[src/rtl/demux1to4_buf.sv]
// ============================================================================
// Module      : demux1to4_buf
// Description : Buffered 1-to-4 demultiplexer. One input word per cycle is
//               steered by in_sel into one of four independent lane FIFOs,
//               each with its own valid/ready output handshake, so a stalled
//               destination never blocks the other lanes.
//               Optional feature macro: DEMUX_LEVEL_EN (adds lane_level port
//               carrying each lane's registered occupancy count).
// Revision    : 1.0 - initial release
// ============================================================================
`default_nettype none

module demux1to4_buf #(
    parameter int WIDTH = 32,
    parameter int DEPTH = 2
) (
    input  logic                   clk,
    input  logic                   reset,
    input  logic                   in_valid,
    output logic                   in_ready,
    input  logic [1:0]             in_sel,
    input  logic [WIDTH-1:0]       in_data,
    output logic [3:0]             out_valid,
    input  logic [3:0]             out_ready,
    output logic [4*WIDTH-1:0]     out_data
`ifdef DEMUX_LEVEL_EN
    ,
    output logic [4*($clog2(DEPTH)+1)-1:0] lane_level
`endif
);

    localparam int CW = $clog2(DEPTH) + 1;
    localparam int PW = $clog2(DEPTH);
    localparam logic [CW-1:0] C_FULL_COUNT = CW'(DEPTH);

    logic [3:0] lane_full;

    // Input is refused purely on registered fullness of the addressed lane;
    // a same-cycle pop on that lane does not open it up.
    assign in_ready = ~lane_full[in_sel];

    for (genvar k = 0; k < 4; k++) begin : g_lane
        logic [WIDTH-1:0] mem_q [DEPTH];
        logic [WIDTH-1:0] mem_d [DEPTH];
        logic [PW-1:0]    rd_ptr_q, rd_ptr_d;
        logic [PW-1:0]    wr_ptr_q, wr_ptr_d;
        logic [CW-1:0]    count_q,  count_d;
        logic             push;
        logic             pop;

        assign lane_full[k] = (count_q == C_FULL_COUNT);
        assign push         = in_valid & in_ready & (in_sel == 2'(k));
        assign pop          = out_valid[k] & out_ready[k];

        assign out_valid[k]                = (count_q != '0);
        assign out_data[k*WIDTH +: WIDTH]  = mem_q[rd_ptr_q];

        // Next-state for this lane: write at wr_ptr, read at rd_ptr, count tracks net change
        always_comb begin
            mem_d    = mem_q;
            rd_ptr_d = rd_ptr_q;
            wr_ptr_d = wr_ptr_q;
            count_d  = count_q;
            if (push) begin
                mem_d[wr_ptr_q] = in_data;
                wr_ptr_d        = wr_ptr_q + PW'(1);
            end
            if (pop) begin
                rd_ptr_d = rd_ptr_q + PW'(1);
            end
            case ({push, pop})
                2'b10:   count_d = count_q + CW'(1);
                2'b01:   count_d = count_q - CW'(1);
                default: count_d = count_q;
            endcase
        end

        // Lane state register; storage is cleared too so out_data reads 0 after reset
        always_ff @(posedge clk or posedge reset) begin
            if (reset) begin
                for (int i = 0; i < DEPTH; i++) begin
                    mem_q[i] <= '0;
                end
                rd_ptr_q <= '0;
                wr_ptr_q <= '0;
                count_q  <= '0;
            end else begin
                mem_q    <= mem_d;
                rd_ptr_q <= rd_ptr_d;
                wr_ptr_q <= wr_ptr_d;
                count_q  <= count_d;
            end
        end

`ifdef DEMUX_LEVEL_EN
        assign lane_level[k*CW +: CW] = count_q;
`endif
    end

endmodule

`default_nettype wire

[config.mk]
export PLATFORM = ihp-sg13g2
export DESIGN_NAME = demux1to4_buf
export DESIGN_NICKNAME = d
export VERILOG_FILES = /design/src/rtl/demux1to4_buf.sv
export SDC_FILE = /design/constraint.sdc
export NUM_CORES = 1
export LEC_CHECK = 0
export CORE_MARGIN = 18
export CORE_UTILIZATION = 50
export DETAILED_ROUTE_END_ITERATION = 12
export DONT_BUFFER_PORTS = 1
export PLACE_DENSITY = 0.68
export SLEW_MARGIN = 10
export SYNTH_ARGS = -nofsm -noshare
export SYNTH_HDL_FRONTEND = slang
export SYNTH_SLANG_ARGS = --single-unit
[constraint.sdc]
create_clock -name clk -period 10.2 [get_ports clk]
set_clock_uncertainty 0.2 [all_clocks]
set_input_delay 0 -clock clk [delete_from_list [all_inputs] [get_ports clk]]
set_output_delay 0 -clock clk [all_outputs]
set_load 0.01 [all_outputs]
==> results_dict.tcl, run 1 <==
set metrics [dict create \
    grt_pass1_wl_mm 60.81 \
    cp-end-kind "flip-flop" \
    nWellTaps 0 \
    cp-start-kind "primary input" \
    dieArea_um2 61290 \
    clock_latency_ps 300 \
    vias 6644 \
    start_util 0.5097 \
    slew_headroom 0.8253 \
    period_share 0.2111 \
    netlist-cell-type-count 29 \
    vdd_ir_drop_max_uv 2172 \
    tritoncts "done" \
    power_density_nw_per_um2 172.1 \
    antenna_found_initial 0 \
    drt-initial-drc-count 266 \
    ys_seq_elements 272 \
    cts_root_buffer "buf_8" \
    power_w 0.004236 \
    fillCellCount 2073 \
    gr-usage-all-layers 0.08693 \
    gp_congestion 0.5269 \
    ioPinCount 174 \
    ant_nets 0 \
    metal3_length_mm 18.96 \
    cts_setup_buffers 0 \
    coreArea_um2 43910 \
    min_period_ps 2153 \
    cp_cell_sequence "dlygate4sd3_1, buf_1, nand3b_1, nor3_2, buf_1, buf_1, mux2_1" \
    path_common_cell "buf_1" \
    crit_required_ps 10180 \
    final_common_cell "mux2_1" \
    clk_path_buf_depth 3 \
    nets 965 \
    slew_viol_final 0 \
    syn-num-nets 866 \
    status "completed" \
    wl_metal2_mm 21.51 \
    routed_wl_mm 40.68 \
    leakagePower_nw 1423 \
    crit_slowest_cell "nor3_2" \
    finalHoldViolCount 0 \
    crit_arrival_ps 2130 \
    hold_path.class "primary input to flip-flop" \
    postSynthAreaPerCell_um2 27.13 \
    yosysSeqAreaShare 0.5954 \
    cts_buffers 43 \
    synth_cells 825 \
    via_per_inst 7.159 \
    fmax_mhz 464.5 \
    critPathBufInv 4 \
    die_w_um 247.6 \
    dr_wl_metal4_um 208 \
    grt_pass1_vias 7577 \
    die_h_um 247.6 \
    critPathMaxFanout 8 \
    rsz0062_at_grt "false" \
    path_class "primary input to flip-flop" \
    synth_area_leaders "dfrbpq_1, mux2_1, buf_8" \
    fp-row-count 55 \
    synth_top_cell_by_area "dfrbpq_1" \
    drive_gt1_frac 0.06358 \
    h-tree-depth 3 \
    post_drt_wl_per_cell_um 43.84 \
    portBuffers 0 \
    cpLargestDelayFamily "buffers and inverters" \
    place_hpwl_mm 30.13 \
    tightest_slew_ps 438.0 \
    drv_cap 0 \
    syn_to_final_growth_pct 9.988 \
    grt.overflow.total 0 \
    dr.pass1.iters 4 \
    antenna_cells 0 \
    setup_tns_ps 0 \
    max_stage_delay_ps 430 \
    drc 0 \
    synth.cell_area_um2 22380 \
    ys.flop_type "dfrbpq_1" \
    yosys_warnings 1 \
    grt_max_degree 11 \
    layout_common_cells "mux2_1, dfrbpq_1, buf_1" \
    synth_top_area_frac 0.5954 \
    setup_viol 0 \
    drv_fanout 0 \
    cts.sinks 272 \
    path_clk_slew_ps 30 \
]
-- path summary, 6_finish.rpt --
kind / startpoint / end / slack [ps] / cells past startpoint
worst max-delay path: in_valid / g_lane[1].mem_q[57] / 8050 / 7
worst min-delay path: in_sel[1] / g_lane[0].mem_q[2] / 20 / 4
worst max register to register: g_lane[1].count_q[1] / g_lane[1].mem_q[57] / 8340 / 5
worst min register to register: g_lane[1].wr_ptr_q / g_lane[1].wr_ptr_q / 100 / 1
max in group asynchronous: reset / g_lane[3].mem_q[44] / 8300 / 8
min in group asynchronous: reset / g_lane[0].mem_q[19] / 180 / 2
-- cells in the mapped netlist (all sizes together), types with 4 or more instances --
library cell / number
mux2: 386
dfrbpq: 272
buf: 86
nor2: 9
o21ai: 8
and2: 6
inv: 6
nand3: 6
a21oi: 5
nand2: 5
nor2b: 5
or2: 5
xnor2: 5
a21o: 4
nand3b: 4
-- per-layer routing --
metal | vias up | global-route usage | part of all wire
Metal1 | 3328 | - | -
Metal4 | 0 | 0 | 0.0051
Metal5 | - | 0 | 0
Metal2 | 3277 | 0.2089 | 0.53
Metal3 | 39 | 0.1452 | 0.47
-- worst register-to-register path, delay by kind of cell, from the launching register on --
kind | cells | stage delay [ps]
buffers and inverters | 2 | 600
DFF | 1 | 200
muxes | 1 | 210
and+or+nand+nor | 2 | 520
-- logic make-up (layout without fill, tap and decap cells) --
family                 count (synthesis)  in the layout  share of synthesized area
flip-flops                           272            272                     0.5954
XOR/XNOR                               8              8                   0.005188
AO/OA/AOI/OAI                         18             18                   0.008024
multiplexers                         387            387                     0.3149
AND/OR/NAND/NOR                       48             48                    0.02075
buffers and inverters                 92            195                    0.05578
-- state kept, by name, summed over array words and instances (netlist names) --
| name | cells |
|---|---|
| g_lane.rd_ptr_q | 4 |
| g_lane.count_q | 8 |
| g_lane.wr_ptr_q | 4 |
| g_lane.mem_q | 256 |
-- power by group --
group	internal, W	switching, W
clock	0.000632	0.000314
sequential	0.00215	0.000190
combinational	0.000526	0.000425
total	0.00331	0.000929
-- cell type report --
type                            instances  area (µm²)  area share
Sequential cell                       272       13330      0.5413
Multi-Input combinational cell        461        7807      0.3172
Timing Repair Buffer                  140        1424     0.05786
Clock buffer                           49        2027     0.08233
Inverter                                6       32.66    0.001327
-- through the flow --
stage               utilization  worst slack, ps  area [µm²]  hold slack (ps)  instances
floorplan                     -             5200       22380           -85.29        825
global placement         0.4976             8363       21850           -112.2        833
detailed placement       0.4976             8245       21850           -111.3        833
CTS                      0.5605             8120       24610           0.7062        927
global route             0.5606             7880       24620            28.54        928
finish                   0.5606             8047       24620            20.00        928
-- what timing repair did --
action                                 4_1_cts  5_1_grt
endpoints found under the hold margin      286        0
gates resized for setup                      0        0
hold buffers                                45        0
(Power assumes the default switching activity.)
==> inputs of run 2 (changes only) <==
==> constraint.sdc (replaced) <==
create_clock -name clk -period 2.2 [get_ports clk]
set_clock_uncertainty 0.2 [all_clocks]
set_input_delay 0 -clock clk [delete_from_list [all_inputs] [get_ports clk]]
set_output_delay 0 -clock clk [all_outputs]
set_load 0.01 [all_outputs]
==> results_dict.tcl, run 2 (same netlist as run 1, synthesis figures left out) <==
set metrics [dict create \
    status "completed" \
    p_switching_w 0.004334 \
    cp-start-kind "primary input" \
    slew_viol_final 0 \
    clk_path_buf_depth 3 \
    antenna_found_initial 0 \
    largest_reg_flops 256 \
    p_int_w 0.01534 \
    coreArea_um2 43910 \
    ant_nets 0 \
    drc 0 \
    cpLargestDelayFamily "buffers and inverters" \
    pwr-share-comb 0.226 \
    via_per_inst 7.036 \
    power_density_nw_per_um2 794.8 \
    swShare 0.2202 \
    cts_buffers 43 \
    cts.sinks 272 \
    syn_to_final_growth_pct 10.63 \
    drv_cap 0 \
    critPathBufInv 3 \
    portBuffers 0 \
    hold_slack_ps 3.527 \
    tritoncts "done" \
    dr_wl_metal4_um 245 \
    p_clk_frac 0.222 \
    leakagePower_nw 1415 \
    crit_arrival_ps 1880 \
    grt_pass1_vias 7421 \
    min_period_ps 1894 \
    place_hpwl_mm 31.14 \
    pwr-share-seq 0.551 \
    vias 6586 \
    post_drt_wl_per_cell_um 44.14 \
    fillCellCount 2083 \
    drive_gt1_frac 0.08654 \
    ioPinCount 174 \
    cp_cell_sequence "dlygate4sd3_1, nor2_2, dlygate4sd3_1, nand3_1, or2_1, buf_1, mux2_1" \
    period_share 0.8608 \
    layout_common_cells "mux2_1, dfrbpq_1, buf_1" \
    path_common_cell "dlygate4sd3_1" \
    nets 973 \
    routed_wl_mm 41.32 \
    final_common_cell "mux2_1" \
    path_clk_slew_ps 20 \
    gp_congestion 0.5199 \
    cts_root_buffer "buf_8" \
    fmax_mhz 528.0 \
    fp-row-count 55 \
    finalHoldViolCount 0 \
    grt_max_degree 11 \
    die_w_um 247.6 \
    antenna_cells 0 \
    reg_top3 "g_lane.mem_q: 256 flops, g_lane.count_q: 8 flops" \
    slew_headroom 0.8175 \
    r2r_slack_ps 370 \
    gr-usage-all-layers 0.08815 \
    die_h_um 247.6 \
    clock_latency_ps 300 \
    hold_path.class "primary input to output port" \
    wl_metal2_mm 22.08 \
    grt.overflow.total 0 \
    drt-initial-drc-count 326 \
    grt_pass1_wl_mm 61.12 \
    metal3_length_mm 18.99 \
    crit_required_ps 2180 \
    dr.pass1.iters 4 \
    routed.top_layer "Metal4" \
    tightest_slew_ps 457.6 \
    critPathMaxFanout 8 \
    path_class "primary input to flip-flop" \
    max_stage_delay_ps 460 \
    vdd_ir_drop_max_uv 7053 \
    rsz0062_at_grt "false" \
    h-tree-depth 3 \
    cp-end-kind "flip-flop" \
    setup_viol 0 \
    setup_tns_ps 0 \
    regMostFlops "g_lane.mem_q" \
    crit_slowest_cell "dlygate4sd3_1" \
    nWellTaps 0 \
    dieArea_um2 61290 \
    drv_fanout 0 \
    start_util 0.5097 \
]
==> run 2: cell count changes in the layout (fill, tap and decap cells not counted), sizes merged <==
cell	before	now
buf	144	152
==> run 2: final timing paths <==
check	start	end	depth (start not counted)
min in group asynchronous	reset	g_lane[2].count_q[1]	2
worst min register to register	g_lane[0].wr_ptr_q	g_lane[0].wr_ptr_q	1
worst min-delay path	in_sel[1]	in_ready	2
worst max register to register	g_lane[0].count_q[0]	g_lane[0].mem_q[24]	4
max in group asynchronous	reset	g_lane[1].mem_q[48]	6
worst max-delay path	in_sel[0]	g_lane[0].mem_q[32]	7
==> run 2: routing by layer <==
layer / global-route usage / up-vias
Metal1: - / 3344
Metal2: 0.2142 / 3192
Metal3: 0.1448 / 50
Metal4: 0.0007814 / 0
Metal5: 0 / -
==> run 2: power by group through the flow <==
stage          clock network (W)  registers (W)  logic (W)
6_report                 0.00438         0.0109    0.00445
4_1_cts                  0.00440         0.0109    0.00458
2_1_floorplan                  0         0.0105    0.00361
3_5_place_dp                   0         0.0109    0.00445
5_1_grt                  0.00458         0.0110    0.00484
3_3_place_gp                   0         0.0108    0.00436
==> run 2: layout make-up <==
type,instances,area (µm²),area share
Clock buffer,49,2027,0.08186
Inverter,6,38.10,0.001539
Multi-Input combinational cell,461,7807,0.3153
Sequential cell,272,13330,0.5382
Timing Repair Buffer,148,1562,0.06310
==> run 2: timing repair <==
item,CTS,global route
setup buffers,0,0
setup endpoints to repair,0,0
gates resized for setup,0,0
hold endpoints to repair,336,0
hold buffers,45,0
==> run 2: through the flow <==
stage          instance area, µm²  worst slack [ps]  instances    util  power, W
2_1_floorplan               22390             600.7        825       -   0.01413
3_3_place_gp                21990             486.2        841  0.5008   0.01514
3_5_place_dp                21990             446.1        841  0.5008   0.01535
4_1_cts                     24750             310.7        935  0.5637   0.01985
5_1_grt                     24760             229.5        936  0.5639   0.02045
6_report                    24760             306.2        936  0.5639   0.01968
==> inputs of run 3 (changes only) <==
--- a/config.mk
+++ b/config.mk
@@ -5,11 +5,13 @@
 export SDC_FILE = /design/constraint.sdc
 export NUM_CORES = 1
 export LEC_CHECK = 0
+export BUFFER_PORTS_ARGS = -buffer_cell sg13g2_buf_2
+export CELL_PAD_IN_SITES_DETAIL_PLACEMENT = 1
+export CELL_PAD_IN_SITES_GLOBAL_PLACEMENT = 1
 export CORE_MARGIN = 18
-export CORE_UTILIZATION = 50
+export CORE_UTILIZATION = 49
 export DETAILED_ROUTE_END_ITERATION = 12
-export DONT_BUFFER_PORTS = 1
-export PLACE_DENSITY = 0.68
+export PLACE_DENSITY_LB_ADDON = 0.1
 export SLEW_MARGIN = 10
 export SYNTH_ARGS = -nofsm -noshare
 export SYNTH_HDL_FRONTEND = slang
==> results_dict.tcl, run 3 (same netlist as run 1, synthesis figures left out) <==
set metrics [dict create \
    die_h_um 249.7 \
    fp-row-count 56 \
    drt-initial-drc-count 334 \
    multi_input_area_um2 7807 \
    grt_pass1_wl_mm 66.25 \
    post_drt_wl_per_cell_um 39.27 \
    nWellTaps 0 \
    gp_congestion 0.5094 \
    pwr-share-comb 0.268 \
    cp-start-kind "primary input" \
    power_density_nw_per_um2 790.5 \
    start_util 0.4961 \
    drv_cap 0 \
    reg_top3 "g_lane.mem_q: 256 flops, g_lane.count_q: 8 flops" \
    p_clk_frac 0.212 \
    syn_to_final_growth_pct 17.79 \
    ioPinCount 174 \
    cts-resized-gates 0 \
    die_w_um 249.7 \
    leakagePower_nw 1318 \
    tightest_slew_ps 480.1 \
    min-delay-start "g_lane[2].wr_ptr_q" \
    setup_tns_ps 0 \
    grt_max_degree 9 \
    fmax_mhz 494.5 \
    p_int_w 0.01620 \
    gr-usage-all-layers 0.09189 \
    min_period_ps 2022 \
    drive_gt1_frac 0.2220 \
    antenna_found_initial 0 \
    crit_arrival_ps 2000 \
    path_class "primary input to flip-flop" \
    antenna_cells 0 \
    setup_slack_ps 177.7 \
    layout_common_cells "mux2_1, dfrbpq_1, buf_2" \
    cts_root_buffer "buf_8" \
    slew_headroom 0.8085 \
    vdd_ir_drop_max_uv 6606 \
    dieArea_um2 62360 \
    h-tree-depth 3 \
    cts.sinks 272 \
    largest_reg_flops 256 \
    critPathMaxFanout 8 \
    clk_path_buf_depth 3 \
    routed_wl_mm 43.87 \
    finalHoldViolCount 0 \
    status "completed" \
    dr.pass1.iters 4 \
    setup_viol 0 \
    fillCellCount 2434 \
    worstReg2RegStart "g_lane[0].count_q[0]" \
    cts_buffers 43 \
    slew_viol_final 0 \
    tritoncts "done" \
    cp-end-kind "flip-flop" \
    path_clk_slew_ps 30 \
    crit_required_ps 2180 \
    clock_latency_ps 300 \
    regArea_um2 13330 \
    ant_nets 0 \
    regMostFlops "g_lane.mem_q" \
    drc 0 \
    pwr-share-seq 0.521 \
    grt.overflow.total 0 \
    hold_path.class "flip-flop to flip-flop" \
    via_per_inst 6.550 \
    rsz0062_at_grt "false" \
    coreArea_um2 45110 \
    nets 1154 \
    vias 7316 \
    startpoint "in_sel[1]" \
    place_ws_ps 433.1 \
    grt_pass1_vias 8472 \
    period_share 0.9192 \
    drv_fanout 0 \
    final_common_cell "mux2_1" \
    swShare 0.2227 \
    place_hpwl_mm 32.63 \
    portBuffers 173 \
    p_switching_w 0.004641 \
]
## run 3: cell types whose count changed in the layout (fill, tap and decap cells not counted)
cell,before,now
buf_1,82,94
buf_4,5,2
buf_2,15,186
buf_8,10,9
dlygate4sd3_1,45,47
## run 3: worst paths after layout
check / endpoint / slack, ps / cells after the start
worst max register to register: g_lane[0].mem_q[48] / 470 / 5
worst min-delay path: g_lane[2].wr_ptr_q / 100 / 1
worst min register to register: g_lane[2].wr_ptr_q / 100 / 1
min in group asynchronous: g_lane[1].mem_q[31] / 120 / 3
worst max-delay path: g_lane[0].mem_q[48] / 180 / 8
max in group asynchronous: g_lane[3].mem_q[44] / 790 / 7
## run 3: metal layers
layer   GRT usage  wire length [µm]
Metal5          0                 0
Metal3     0.1499             19930
Metal4          0               122
Metal2     0.2251             23810
## run 3: critical path, cell delays in order
cell,delay (ps)
dlygate4sd3_1,360
buf_2,120
nor2_2,70
dlygate4sd3_1,460
nand3_1,160
or2_1,350
buf_1,290
mux2_1,190
## run 3: cell type report
cell class              count  share of cell area
clock buffers              49             0.07688
inverters                   6            0.001445
multi-input cells         461              0.2961
flip-flops and latches    272              0.5054
repair buffers            329              0.1201
## run 3: power groups by stage
stage,Combinational (W),Clock (W),Sequential (W)
global route,0.00607,0.00461,0.0111
detailed placement,0.00562,0,0.0109
CTS,0.00572,0.00444,0.0109
global placement,0.00552,0,0.0108
finish,0.00558,0.00441,0.0109
floorplan,0.00361,0,0.0105
## run 3: metrics by stage
step           instances  total power (W)  area, µm²  hold slack (ps)    util
5_1_grt             1117          0.02174      26360            98.32  0.5844
4_1_cts             1117          0.02103      26360            78.30  0.5844
3_3_place_gp        1021          0.01632      23570           -15.41  0.5224
3_5_place_dp        1021          0.01652      23570           -9.967  0.5224
6_report            1117          0.02084      26360            97.57  0.5844
2_1_floorplan        825          0.01413      22390           -85.29       -
## run 3: what timing repair did
action                                 CTS  global route
hold buffers                            47             0
setup buffers                            0             0
endpoints found under the hold margin  288             0
